The PDK used here is ASAP7 with modified .lib files: the timing, capacitance and power values were changed, while the .lef, .gds and wire RC files are unchanged. All results below are for the modified .lib, and differ from what the original PDK gives.

`src/rtl/regfile_pkg.sv`:
```
// regfile_pkg: shared constants for the register file and its scoreboard
package regfile_pkg;
    localparam int DEF_DATA_W = 32;
    localparam int DEF_ADDR_W = 5;
    localparam int REG_ZERO   = 0;
endpackage

```
`src/rtl/regfile_sb_popcount.sv`:
```
// regfile_sb_popcount: combinational population count of an N-bit vector
module regfile_sb_popcount #(
    parameter int N = 32
) (
    input  logic [N-1:0]             v,
    output logic [$clog2(N+1)-1:0]   cnt
);
    localparam int W = $clog2(N + 1);
    always_comb begin
        cnt = '0;
        for (int i = 0; i < N; i++) cnt = cnt + W'(v[i]);
    end
endmodule

```
`src/rtl/regfile_sb.sv`:
```
// regfile_sb: 2R/1W register file with busy-bit scoreboard and optional write bypass
module regfile_sb
    import regfile_pkg::*;
#(
    parameter int DATA_W = DEF_DATA_W,
    parameter int ADDR_W = DEF_ADDR_W,
    parameter bit BYPASS = 1'b1
) (
    input  logic              clk,
    input  logic              rst,
    input  logic              we,
    input  logic [ADDR_W-1:0] RW,
    input  logic [DATA_W-1:0] busW,
    input  logic [ADDR_W-1:0] RA,
    input  logic [ADDR_W-1:0] RB,
    output logic [DATA_W-1:0] busA,
    output logic [DATA_W-1:0] busB,
    input  logic              iss_valid,
    input  logic [ADDR_W-1:0] iss_rd,
    output logic              busyA,
    output logic              busyB,
    output logic [ADDR_W:0]   pend_cnt
);
    localparam int DEPTH = 2 ** ADDR_W;
    localparam logic [ADDR_W-1:0] ZERO = ADDR_W'(REG_ZERO);
    logic [DATA_W-1:0] regs [DEPTH];
    logic [DEPTH-1:0]  busy, busy_nxt;
    logic [ADDR_W:0]   cnt_nxt;
    logic              wr, iss, hit_a, hit_b;
    assign wr  = we && RW != ZERO;
    assign iss = iss_valid && iss_rd != ZERO;
    // issue is applied after the write clear so a new producer wins
    always_comb begin
        busy_nxt = busy;
        if (wr) busy_nxt[RW] = 1'b0;
        if (iss) busy_nxt[iss_rd] = 1'b1;
        busy_nxt[ZERO] = 1'b0;
        if (rst) busy_nxt = '0;
    end
    regfile_sb_popcount #(.N(DEPTH)) u_pop (.v(busy_nxt), .cnt(cnt_nxt));
    always_ff @(posedge clk) begin
        busy     <= busy_nxt;
        pend_cnt <= cnt_nxt;
        if (rst) begin
            for (int i = 0; i < DEPTH; i++) regs[i] <= '0;
        end else if (wr) begin
            regs[RW] <= busW;
        end
    end
    assign hit_a = BYPASS && we && RW == RA;
    assign hit_b = BYPASS && we && RW == RB;
    assign busA  = RA == ZERO ? '0 : hit_a ? busW : regs[RA];
    assign busB  = RB == ZERO ? '0 : hit_b ? busW : regs[RB];
    assign busyA = RA == ZERO ? 1'b0 : hit_a ? 1'b0 : busy[RA];
    assign busyB = RB == ZERO ? 1'b0 : hit_b ? 1'b0 : busy[RB];
endmodule
```
`config.mk`:
```
export PLATFORM = asap7
export DESIGN_NAME = regfile_sb
export DESIGN_NICKNAME = d
export VERILOG_FILES = /design/src/rtl/regfile_pkg.sv /design/src/rtl/regfile_sb_popcount.sv /design/src/rtl/regfile_sb.sv
export SDC_FILE = /design/constraint.sdc
export NUM_CORES = 2
export LEC_CHECK = 0
export ABC_AREA = 1
export BC_NLDM_LIB_FILES = /design/modified/asap7sc7p5t_AO_RVT_FF_nldm_211120.lib /design/modified/asap7sc7p5t_INVBUF_RVT_FF_nldm_220122.lib /design/modified/asap7sc7p5t_OA_RVT_FF_nldm_211120.lib /design/modified/asap7sc7p5t_SIMPLE_RVT_FF_nldm_211120.lib /design/modified/asap7sc7p5t_SEQ_RVT_FF_nldm_220123.lib
export BUFFER_PORTS_ARGS = -buffer_cell BUFx3_ASAP7_75t_R
export CAP_MARGIN = 20
export CORE_AREA = 2 2 45 45.2
export CORNER = BC
export DETAILED_ROUTE_END_ITERATION = 10
export DIE_AREA = 0 0 47 47.2
export PLACE_DENSITY = 0.71
export SKIP_LAST_GASP = 1
export SYNTH_ARGS = -nofsm -noshare
export SYNTH_HDL_FRONTEND = slang
export SYNTH_SLANG_ARGS = --single-unit
```
`constraint.sdc`:
```
# times in ps, capacitances in fF
create_clock -name clk -period 817 [get_ports clk]
set_input_delay 40.85 -clock clk [delete_from_list [all_inputs] [get_ports clk]]
set_output_delay 40.85 -clock clk [all_outputs]
set_load 5 [all_outputs]
```
`asap7_excerpts/config.mk`:
```
# Some lines of asap7/config.mk
# The design's config.mk overrides what is set with ?=.
export DONT_USE_CELLS          = *x1p*_ASAP7* *xp*_ASAP7*
export DONT_USE_CELLS          += SDF* ICG*
export MIN_ROUTING_LAYER       ?= M2
export MIN_CLK_ROUTING_LAYER   ?= M4
export MAX_ROUTING_LAYER       ?= M7
```
`asap7_excerpts/tech.lef`:
```
# Some lines of asap7/lef/asap7_tech_1x_201209.lef
LAYER M2
  TYPE ROUTING ;
  DIRECTION HORIZONTAL ;
  WIDTH 0.018 ;
  PITCH 0.045 0.036 ;
END M2
LAYER M3
  TYPE ROUTING ;
  DIRECTION VERTICAL ;
  PITCH 0.036 ;
  WIDTH 0.018 ;
END M3
LAYER M4
  TYPE ROUTING ;
  DIRECTION HORIZONTAL ;
  PITCH 0.048 ;
  WIDTH 0.024 ;
END M4
LAYER M5
  TYPE ROUTING ;
  DIRECTION VERTICAL ;
  PITCH 0.048 ;
  WIDTH 0.024 ;
END M5
LAYER M6
  TYPE ROUTING ;
  DIRECTION HORIZONTAL ;
  PITCH 0.064 ;
  WIDTH 0.032 ;
END M6
LAYER M7
  TYPE ROUTING ;
  DIRECTION VERTICAL ;
  PITCH 0.064 ;
  WIDTH 0.032 ;
  TYPE ROUTING ;
  DIRECTION VERTICAL ;
END M7
# Some lines of asap7/lef/asap7sc7p5t_28_R_1x_220121a.lef
SITE asap7sc7p5t
  CLASS CORE ;
  SIZE 0.054 BY 0.270 ;
END asap7sc7p5t
```
`asap7_excerpts/setRC.tcl`:
```
# Some lines of asap7/setRC.tcl
# kohm/um and fF/um, for estimates until the routed wires are extracted.
set_layer_rc -layer M2 -resistance 4.62311E-02 -capacitance 1.84542E-01
set_layer_rc -layer M3 -resistance 3.63251E-02 -capacitance 1.53955E-01
set_layer_rc -layer M4 -resistance 2.03083E-02 -capacitance 1.89434E-01
set_layer_rc -layer M5 -resistance 1.93005E-02 -capacitance 1.71593E-01
set_layer_rc -layer M6 -resistance 1.18619E-02 -capacitance 1.76146E-01
set_layer_rc -layer M7 -resistance 1.25311E-02 -capacitance 1.47030E-01
set_wire_rc -signal -resistance 3.23151E-02 -capacitance 1.73323E-01
set_wire_rc -clock -resistance 5.13971E-02 -capacitance 1.44549E-01
```
`asap7_excerpts/modified/cells.lib`:
```
/* modified .lib: these are not the original PDK's values */
/* Excerpt of the modified library that the flow read. Cells: for some kinds of gate, the type with
   the most total area after synthesis. It also covers part of the worst setup path after layout.
   Some of that path's arcs have their delay table, with only the index points near the path's slews
   and loads. Where several tables fit an arc's edges, the slowest sets its delay; tables that set
   no delay on this path are left out. The other tables are samples, cut to their first index
   points. All files have the units and conditions of the first. Other cells, attributes and tables
   are omitted. */
/* /design/modified/asap7sc7p5t_AO_RVT_FF_nldm_211120.lib (modified) */
library (asap7sc7p5t_AO_RVT_FF_nldm_211120) {
  delay_model : table_lookup;
  capacitive_load_unit (1,ff);
  leakage_power_unit : "1pW";
  time_unit : "1ps";
  voltage_unit : "1V";
  input_threshold_pct_fall : 50;
  input_threshold_pct_rise : 50;
  nom_voltage : 0.77;
  output_threshold_pct_fall : 50;
  output_threshold_pct_rise : 50;
  slew_lower_threshold_pct_fall : 10;
  slew_lower_threshold_pct_rise : 10;
  slew_upper_threshold_pct_fall : 90;
  slew_upper_threshold_pct_rise : 90;
  lu_table_template (delay_template_7x7_x1) {
    variable_1 : input_net_transition;
    variable_2 : total_output_net_capacitance;
  }
  cell (AO22x1_ASAP7_75t_R) {
    area : 0.13122;
    leakage_power () {
      value : 119.317;
    }
    pin (Y) {
      direction : output;
      function : "(A1 * A2) + (B1 * B2)";
      timing () {
        related_pin : "A1";
        timing_sense : positive_unate;
        timing_type : combinational;
        cell_rise (delay_template_7x7_x1) {
          index_1 ("5, 10");
          index_2 ("0.72, 1.44");
          values ( \
            "20.8408, 24.1734", \
            "22.1322, 25.4604" \
          );
        }
      }
    }
    pin (A1) {
      direction : input;
      capacitance : 0.593623;
    }
    pin (A2) {
      direction : input;
      capacitance : 0.645063;
    }
    pin (B1) {
      direction : input;
      capacitance : 0.628465;
    }
    pin (B2) {
      direction : input;
      capacitance : 0.666564;
    }
  }
}
/* /design/modified/asap7sc7p5t_INVBUF_RVT_FF_nldm_220122.lib (modified) */
library (asap7sc7p5t_INVBUF_RVT_FF_nldm_211120) {
  lu_table_template (delay_template_7x7_x1) {
    variable_1 : input_net_transition;
    variable_2 : total_output_net_capacitance;
  }
  cell (BUFx2_ASAP7_75t_R) {
    area : 0.0729;
    leakage_power () {
      value : 168.738;
    }
    pin (Y) {
      direction : output;
      function : "A";
      timing () {
        related_pin : "A";
        timing_sense : positive_unate;
        timing_type : combinational;
        cell_rise (delay_template_7x7_x1) {
          index_1 ("5, 10");
          index_2 ("1.44, 2.88");
          values ( \
            "13.8596, 16.3575", \
            "15.525, 18.0165" \
          );
        }
      }
    }
    pin (A) {
      direction : input;
      capacitance : 0.646287;
    }
  }
  cell (INVx1_ASAP7_75t_R) {
    area : 0.04374;
    leakage_power () {
      value : 60.34;
    }
    pin (Y) {
      direction : output;
      function : "!A";
      timing () {
        related_pin : "A";
        timing_sense : negative_unate;
        timing_type : combinational;
        cell_fall (delay_template_7x7_x1) {
          index_1 ("20, 40");
          index_2 ("1.44, 2.88, 5.76");
          values ( \
            "10.1602, 14.3589, 21.2492", \
            "13.0167, 18.6943, 27.2499" \
          );
        }
      }
    }
    pin (A) {
      direction : input;
      capacitance : 0.881994;
    }
  }
}
/* /design/modified/asap7sc7p5t_OA_RVT_FF_nldm_211120.lib (modified) */
library (asap7sc7p5t_OA_RVT_FF_nldm_211120) {
  lu_table_template (delay_template_7x7_x1) {
    variable_1 : input_net_transition;
    variable_2 : total_output_net_capacitance;
  }
  power_lut_template (power_template_7x7_x1) {
    variable_1 : input_transition_time;
    variable_2 : total_output_net_capacitance;
  }
  cell (OA22x2_ASAP7_75t_R) {
    area : 0.1458;
    pin (Y) {
      direction : output;
      function : "(A1 * B1) + (A1 * B2) + (A2 * B1) + (A2 * B2)";
      timing () {
        related_pin : "B1";
        timing_sense : positive_unate;
        timing_type : combinational;
        when : "(A1 * !A2 * !B2)";
        cell_rise (delay_template_7x7_x1) {
          index_1 ("20, 40, 80");
          index_2 ("2.88, 5.76, 11.52");
          values ( \
            "23.7129, 28.3349, 36.762", \
            "26.99, 31.7324, 40.1598", \
            "31.6785, 36.4484, 45.0063" \
          );
        }
      }
    }
    pin (A1) {
      direction : input;
      capacitance : 0.806274;
    }
    pin (A2) {
      direction : input;
      capacitance : 0.85746;
    }
    pin (B1) {
      direction : input;
      capacitance : 0.743428;
    }
    pin (B2) {
      direction : input;
      capacitance : 0.816032;
    }
  }
  cell (OAI22x1_ASAP7_75t_R) {
    area : 0.1458;
    leakage_power () {
      value : 169.31;
    }
    pin (Y) {
      direction : output;
      function : "(!A1 * !A2) + (!B1 * !B2)";
      internal_power () {
        related_pin : "B2";
        when : "(!A1 * A2 * !B1)";
        rise_power (power_template_7x7_x1) {
          index_1 ("5, 10, 20");
          index_2 ("0.72, 1.44");
          values ( \
            "0.287332, 0.288095", \
            "0.282409, 0.282644", \
            "0.28152, 0.282091" \
          );
        }
      }
    }
    pin (A1) {
      direction : input;
      capacitance : 1.58088;
    }
    pin (A2) {
      direction : input;
      capacitance : 1.76245;
    }
    pin (B1) {
      direction : input;
      capacitance : 1.45779;
    }
    pin (B2) {
      direction : input;
      capacitance : 1.64902;
    }
  }
}
/* /design/modified/asap7sc7p5t_SIMPLE_RVT_FF_nldm_211120.lib (modified) */
library (asap7sc7p5t_SIMPLE_RVT_FF_nldm_250407) {
  lu_table_template (delay_template_7x7) {
    variable_1 : input_net_transition;
    variable_2 : total_output_net_capacitance;
  }
  power_lut_template (power_template_7x7) {
    variable_1 : input_transition_time;
    variable_2 : total_output_net_capacitance;
  }
  cell (FAx1_ASAP7_75t_R) {
    area : 0.20412;
    cell_leakage_power : 184.696;
    leakage_power () {
      value : 184.696;
    }
    pin (CON) {
      direction : output;
      function : "(!A * !B) + (!A * !CI) + (!B * !CI)";
    }
    pin (SN) {
      direction : output;
      function : "(A * B * !CI) + (A * !B * CI) + (!A * B * CI) + (!A * !B * !CI)";
      timing () {
        related_pin : "CI";
        timing_sense : positive_unate;
        timing_type : combinational;
        when : "(!A * B)";
        cell_fall (delay_template_7x7) {
          index_1 ("20, 40, 80");
          index_2 ("0.72, 1.44");
          values ( \
            "31.1366, 40.601", \
            "36.4626, 46.5168", \
            "44.2763, 55.9738" \
          );
        }
      }
      timing () {
        related_pin : "CI";
        timing_sense : non_unate;
        timing_type : combinational;
        cell_fall (delay_template_7x7) {
          index_1 ("10, 20, 40, 80, 160");
          index_2 ("0.72, 1.44");
          values ( \
            "28.1908, 37.5598", \
            "31.1366, 40.601", \
            "36.4626, 46.5168", \
            "44.2763, 55.9738", \
            "55.2985, 69.2302" \
          );
        }
      }
    }
    pin (A) {
      direction : input;
      capacitance : 2.86059;
    }
    pin (B) {
      direction : input;
      capacitance : 3.13877;
    }
    pin (CI) {
      direction : input;
      capacitance : 2.31181;
    }
  }
  cell (NAND2x1_ASAP7_75t_R) {
    area : 0.08748;
    cell_leakage_power : 76.6739;
    leakage_power () {
      value : 76.6739;
    }
    pin (Y) {
      direction : output;
      function : "(!A) + (!B)";
      internal_power () {
        related_pin : "B";
        rise_power (power_template_7x7) {
          index_1 ("5, 10, 20");
          index_2 ("0.72, 1.44");
          values ( \
            "0.212373, 0.232193", \
            "0.193697, 0.210893", \
            "0.187094, 0.197381" \
          );
        }
      }
    }
    pin (A) {
      direction : input;
      capacitance : 1.06819;
    }
    pin (B) {
      direction : input;
      capacitance : 1.06974;
    }
  }
  cell (NAND3x1_ASAP7_75t_R) {
    area : 0.16038;
    pin (Y) {
      direction : output;
      function : "(!A) + (!B) + (!C)";
      timing () {
        related_pin : "B";
        timing_sense : negative_unate;
        timing_type : combinational;
        cell_fall (delay_template_7x7) {
          index_1 ("20, 40, 80");
          index_2 ("0.72, 1.44");
          values ( \
            "9.35514, 11.3957", \
            "10.896, 13.5064", \
            "11.9551, 15.5039" \
          );
        }
      }
    }
    pin (A) {
      direction : input;
      capacitance : 1.40647;
    }
    pin (B) {
      direction : input;
      capacitance : 1.36814;
    }
    pin (C) {
      direction : input;
      capacitance : 1.32008;
    }
  }
  cell (NOR2x1_ASAP7_75t_R) {
    area : 0.08748;
    cell_leakage_power : 82.5712;
    leakage_power () {
      value : 82.5712;
    }
    pin (Y) {
      direction : output;
      function : "(!A * !B)";
    }
    pin (A) {
      direction : input;
      capacitance : 1.37269;
    }
    pin (B) {
      direction : input;
      capacitance : 1.39128;
    }
  }
  cell (NOR2x2_ASAP7_75t_R) {
    area : 0.1458;
    pin (Y) {
      direction : output;
      function : "(!A * !B)";
      timing () {
        related_pin : "A";
        timing_sense : negative_unate;
        timing_type : combinational;
        cell_fall (delay_template_7x7) {
          index_1 ("80, 160");
          index_2 ("2.88, 5.76");
          values ( \
            "38.022, 49.5129", \
            "49.9229, 64.8836" \
          );
        }
      }
    }
    pin (A) {
      direction : input;
      capacitance : 2.65647;
    }
    pin (B) {
      direction : input;
      capacitance : 2.80549;
    }
  }
  cell (OR4x1_ASAP7_75t_R) {
    area : 0.10206;
    cell_leakage_power : 83.3139;
    leakage_power () {
      value : 83.3139;
    }
    pin (Y) {
      direction : output;
      function : "(A) + (B) + (C) + (D)";
      timing () {
        related_pin : "A";
        timing_sense : positive_unate;
        timing_type : combinational;
        cell_rise (delay_template_7x7) {
          index_1 ("5, 10");
          index_2 ("0.72, 1.44");
          values ( \
            "13.1905, 15.914", \
            "15.0752, 17.802" \
          );
        }
      }
    }
    pin (A) {
      direction : input;
      capacitance : 0.702915;
    }
    pin (B) {
      direction : input;
      capacitance : 0.6566;
    }
    pin (C) {
      direction : input;
      capacitance : 0.655197;
    }
    pin (D) {
      direction : input;
      capacitance : 0.674574;
    }
  }
  cell (TIELOx1_ASAP7_75t_R) {
    area : 0.04374;
    cell_leakage_power : 1.74409;
    leakage_power () {
      value : 1.74409;
    }
    pin (L) {
      direction : output;
      function : "0";
    }
  }
  cell (XNOR2x2_ASAP7_75t_R) {
    area : 0.16038;
    cell_leakage_power : 319.536;
    leakage_power () {
      value : 319.536;
    }
    pin (Y) {
      direction : output;
      function : "(A * B) + (!A * !B)";
      timing () {
        related_pin : "A";
        timing_sense : non_unate;
        timing_type : combinational;
        cell_rise (delay_template_7x7) {
          index_1 ("5, 10, 20");
          index_2 ("1.44, 2.88");
          values ( \
            "33.3838, 37.0343", \
            "35.244, 38.9032", \
            "38.4998, 42.1543" \
          );
        }
      }
    }
    pin (A) {
      direction : input;
      capacitance : 1.2554;
    }
    pin (B) {
      direction : input;
      capacitance : 1.17663;
    }
  }
}
/* /design/modified/asap7sc7p5t_SEQ_RVT_FF_nldm_220123.lib (modified) */
library (asap7sc7p5t_SEQ_RVT_FF_nldm_220123) {
  lu_table_template (delay_template_7x7) {
    variable_1 : input_net_transition;
    variable_2 : total_output_net_capacitance;
  }
  power_lut_template (passive_power_template_7x1) {
    variable_1 : input_transition_time;
  }
  cell (DFFHQNx1_ASAP7_75t_R) {
    area : 0.2916;
    leakage_power () {
      value : 314.959;
    }
    pin (QN) {
      direction : output;
      function : "IQN";
      timing () {
        related_pin : "CLK";
        timing_sense : non_unate;
        timing_type : rising_edge;
        cell_rise (delay_template_7x7) {
          index_1 ("5, 10");
          index_2 ("0.72, 1.44, 2.88");
          values ( \
            "42.1936, 46.3577, 53.1661", \
            "44.1598, 48.2741, 55.0903" \
          );
        }
      }
    }
    pin (CLK) {
      direction : input;
      capacitance : 0.553331;
      internal_power () {
        when : "(!D * !QN)";
        fall_power (passive_power_template_7x1) {
          index_1 ("5, 10");
          values ( \
            "0.671543, 0.666122" \
          );
        }
      }
    }
    pin (D) {
      direction : input;
      capacitance : 0.658631;
    }
    ff (IQN,IQNN) {
      clocked_on : "CLK";
      next_state : "!D";
    }
  }
}
```
# results with the modified .lib
Cells and area after synthesis, for the excerpt's cell types --
Cells by type:
- DFFHQNx1 | count 1028, area of all instances 299.765 um2
- NAND2x1 | count 2070, area of all instances 181.084 um2
- NAND3x1 | count 741, area of all instances 118.842 um2
- OAI22x1 | count 514, area of all instances 74.941 um2
- AO22x1 | count 518, area of all instances 67.972 um2
- INVx1 | count 1413, area of all instances 61.805 um2
- BUFx2 | count 513, area of all instances 37.398 um2
- FAx1 | count 24, area of all instances 4.899 um2
- OR4x1 | count 22, area of all instances 2.245 um2
- XNOR2x2 | count 8, area of all instances 1.283 um2
- NOR2x1 | count 7, area of all instances 0.612 um2
- NOR2x2 | count 4, area of all instances 0.583 um2
- OA22x2 | count 1, area of all instances 0.146 um2
- TIELOx1 | count 1, area of all instances 0.044 um2
- types not in the excerpt (22) | count 1586, area of all instances 160.220 um2
- total | count 8450, area of all instances 1011.837 um2

Cell delays on the worst setup path of the routed design --
With extracted wires. A load is pins plus wire; the timer also models wire resistance, so a delay can differ from the table's value at that load.
Launch: path type input port to flip-flop, arrival at the input port 40.8 ps
Arcs:
- BUFx2 | pins A->Y, edges rise->rise, input wire delay 0.1 ps, input slew 0.2 ps, load 0.94 fF, arc delay 11.4 ps
- BUFx3 | pins A->Y, edges rise->rise, input wire delay 0.1 ps, input slew 6.6 ps, load 15.79 fF, arc delay 26.1 ps
- BUFx3 | pins A->Y, edges rise->rise, input wire delay 3.6 ps, input slew 41.2 ps, load 47.49 fF, arc delay 61.4 ps
- NOR2x2 | pins A->Y, edges rise->fall, input wire delay 1.8 ps, input slew 116.1 ps, load 4.40 fF, arc delay 50.2 ps
- INVx4 | pins A->Y, edges fall->rise, input wire delay 0.3 ps, input slew 60.1 ps, load 17.88 fF, arc delay 29.0 ps
- OA22x2 | pins B1->Y, edges rise->rise, input wire delay 0.6 ps, input slew 45.0 ps, load 3.93 fF, arc delay 29.2 ps
- FAx1 | pins A->SN, edges rise->fall, input wire delay 0.3 ps, input slew 17.8 ps, load 2.65 fF, arc delay 54.8 ps
- FAx1 | pins CI->SN, edges fall->fall, input wire delay 0.3 ps, input slew 57.2 ps, load 1.21 fF, arc delay 46.9 ps
- INVx1 | pins A->Y, edges fall->rise, input wire delay 0.2 ps, input slew 34.3 ps, load 2.36 fF, arc delay 17.8 ps
- FAx1 | pins CI->SN, edges rise->fall, input wire delay 0.1 ps, input slew 22.6 ps, load 1.12 fF, arc delay 37.0 ps
- INVx1 | pins A->Y, edges fall->rise, input wire delay 0.1 ps, input slew 29.6 ps, load 3.51 fF, arc delay 20.3 ps
- FAx1 | pins B->SN, edges rise->fall, input wire delay 0.4 ps, input slew 27.8 ps, load 1.04 fF, arc delay 37.2 ps
- INVx1 | pins A->Y, edges fall->rise, input wire delay 0.1 ps, input slew 28.8 ps, load 3.24 fF, arc delay 19.4 ps
- FAx1 | pins B->SN, edges rise->fall, input wire delay 0.2 ps, input slew 25.9 ps, load 0.97 fF, arc delay 35.7 ps
- INVx1 | pins A->Y, edges fall->rise, input wire delay 0.1 ps, input slew 25.0 ps, load 2.35 fF, arc delay 15.5 ps
- FAx1 | pins CI->SN, edges rise->rise, input wire delay 0.2 ps, input slew 20.2 ps, load 0.97 fF, arc delay 33.1 ps
- INVx1 | pins A->Y, edges rise->fall, input wire delay 0.0 ps, input slew 33.1 ps, load 2.43 fF, arc delay 15.4 ps
- FAx1 | pins CI->CON, edges fall->rise, input wire delay 0.3 ps, input slew 20.0 ps, load 1.01 fF, arc delay 19.9 ps
- INVx1 | pins A->Y, edges rise->fall, input wire delay 0.1 ps, input slew 36.0 ps, load 2.90 fF, arc delay 17.8 ps
- FAx1 | pins A->CON, edges fall->rise, input wire delay 0.2 ps, input slew 22.6 ps, load 3.48 fF, arc delay 33.5 ps
- FAx1 | pins CI->CON, edges rise->fall, input wire delay 0.2 ps, input slew 56.0 ps, load 3.14 fF, arc delay 35.6 ps
- INVx1 | pins A->Y, edges fall->rise, input wire delay 0.3 ps, input slew 52.2 ps, load 1.61 fF, arc delay 17.8 ps
- NAND3x1 | pins B->Y, edges rise->fall, input wire delay 0.2 ps, input slew 21.8 ps, load 1.31 fF, arc delay 11.2 ps
- NAND2x1 | pins A->Y, edges fall->rise, input wire delay 0.2 ps, input slew 13.9 ps, load 0.75 fF, arc delay 11.6 ps
End of the path: arrival time 738.5 ps, required time 890.5 ps, path slack 151.9 ps

# results with the modified .lib
==> out/metrics.yaml <==
result_of_the_run: "finished with violations"
violations: "max-slew violations"
core_area_sq_um: 1840
total_leakage_power_uw: 1.00
grt_first_pass_wirelength_mm: 45.2
timing.slew.headroom: -0.0940
port_buffers: 126
cellPowerDensity_nw_per_um2: 4160
first_pass_iters: 8
aggregate_global_route_resource_usage: 0.171
timing.final.crit_share: 0.814
vias: 78700
clock-sinks: 1028
die_w_um: 47
cts_root_buffer: "BUFx16f"
route.detailed.wl_per_inst_um: 3.85
design.die.area_sq_um: 2220
post_cts.repair.setup_buffers: 0
synthesized_instance_count: 8450
cts_tree: "done"
dieHeight_um: 47.2
dp.final_hpwl_mm: 18.6
synth_sequential_area_ratio: 0.296
ys_dominant_reg_cell: "DFFHQNx1"
timing.hold.worst.class: "primary input to register"
mostFrequentLayoutCell: "NAND2x1"
worst_clock_skew_ps: 4.35
worst-endpoint-required_ps: 890
cp-end-kind: "register"
fmax_mhz: 1500
fraction_of_final_layout_cells_sized_beyond_drive_strength_1: 0.0945
layout.cells.most_common_list: "NAND2x1 (2066), INVx1 (1406), DFFHQNx1 (1028)"
postCtsHoldBufs: 109
report.power.total_uw: 4280
netlist_area_sq_um: 1010
areaGrowthSynthToFinish_pct: 1.67
grt_overflow: 0
antennaDiodeCount: 0
numPlacedInstances: 8371
data_arrival_time_of_the_worst_path_ps: 739
final_cell_count_no_fill: 8578
post-route-min-period_ps: 665
via_per_instance_ratio: 9.18
synthesis.nets: 8530
final-setup-viol-count: 0
yosys_register_bits: 1028
dr.first_iter.drc_count: 1525
clkSlewWorstSetupHoldPaths_ps: 23
setup_total_negative_slack_ps: 0
post-route-drc-count: 0
numCtsBuffers: 53
grt_pass1_vias: 66800
cts_resized: 0
hold_viol: 0
initial_utilization: 0.549
worstSkewPairLatency_ps: 89
final_core_utilization: 0.558
final_report_max_slew_violation_count: 89
vdd_ir_drop_max_v: 0.00269
tightestPinTransition_ps: 350
floorplan.io_pins: 128
grt_setup_unrepaired: "no"
grt_max_degree: 105
syn_avg_cell_area_sq_um: 0.120
gpl.final_weighted_congestion: 0.615
crit_fanout: 26
placement_rows: 159
final_net_count: 8221
yosys_warnings: 1
finalWirelength_mm: 33.0
timing.setup.critical_path_class: "primary input to register"
ant_nets: 0
max-clock-path-buffers: 3
number_of_h_tree_branching_levels: 2
max_cap_viol_count: 0
netlist-cell-type-count: 36
critical_path.startpoint_type: "primary input"
asyncSetResetFlopFracSynth: 0
worst paths after layout:
| check | startpoint | endpoint | slack (ps) | depth (start not counted) |
|---|---|---|---|---|
| setup reg to reg | busy[2]$_DFF_P_ | pend_cnt[3]$_DFF_P_ | 180 | 21 |
| hold / removal | busW[11] | regs[28][11]$_SDFFCE_PN0P_ | 8 | 4 |
| hold reg to reg | regs[1][19]$_SDFFCE_PN0P_ | regs[1][19]$_SDFFCE_PN0P_ | 45 | 1 |
| setup / recovery | rst | pend_cnt[3]$_DFF_P_ | 152 | 24 |
critical path: stages:
cell and delay (ps):
BUFx2 11, BUFx3 26, BUFx3 61, NOR2x2 50
INVx4 29, OA22x2 29, FAx1 55, FAx1 47
INVx1 18, FAx1 37, INVx1 20, FAx1 37
INVx1 19, FAx1 36, INVx1 16, FAx1 33
INVx1 15, FAx1 20, INVx1 18, FAx1 34
FAx1 36, INVx1 18, NAND3x1 11, NAND2x1 12
cells by family after synthesis:
group                      synth area share
and+or+nand+nor                       0.305
adders and majority gates           0.00497
other                             0.0000432
buffers and inverters                 0.123
AOI/OAI and AO/OA                     0.269
xor gates and xnor gates            0.00222
DFF                                   0.296
state kept, by name, summed over array words and instances, names as in the netlist:
| name | cells |
|---|---|
| busy | 31 |
| pend_cnt | 5 |
| regs | 992 |
through the flow:
step           setup WS [ps]  hold slack (ps)  area [sq um]
6_report                 152             7.50          1030
5_1_grt                  130             6.49          1030
4_1_cts                  169          0.00216          1030
3_5_place_dp            76.6             44.8           992
3_3_place_gp            84.9             44.4           992
2_1_floorplan            115             42.4          1010
layout make-up:
type,instances,area (sq um)
repair buffers,383,36.0
flip-flops and latches,1028,300
clock buffers,70,25.6
inverters,1454,64.8
multi-input cells,5220,589
well taps,398,11.6
fillers,9476,814
clock inverters,24,2.19
tie cells,1,0.0437
where the power goes:
part / total, uW / leakage (uW) / internal, uW / switching (uW)
sequential: 1780 / 0.354 / 1760 / 15.3
combinational: 894 / 0.593 / 218 / 675
clock: 1610 / 0.0537 / 823 / 782
per-layer routing:
layer	GRT usage	up-vias	routed length, um
M1	-	26700	-
M2	0.383	42900	10100
M3	0.338	8149	15300
M4	0.0718	882	6290
M5	0.0406	51	1310
M6	0.000136	8	38
M7	0.00162	-	36
Yosys cell counts, drive strengths merged, types with 24 or more instances:
cell	instances	area, sq um
INV	1454	64.4
AO22	565	74.8
OAI21	386	45.0
NAND3	741	119
AO21	602	52.7
BUF	747	59.8
DFFHQN	1028	300
OAI22	514	74.9
FA	24	4.90
NAND2	2087	184
OA21	98	10.0
AOI21	86	10.0
(Power assumes the default switching activity.)
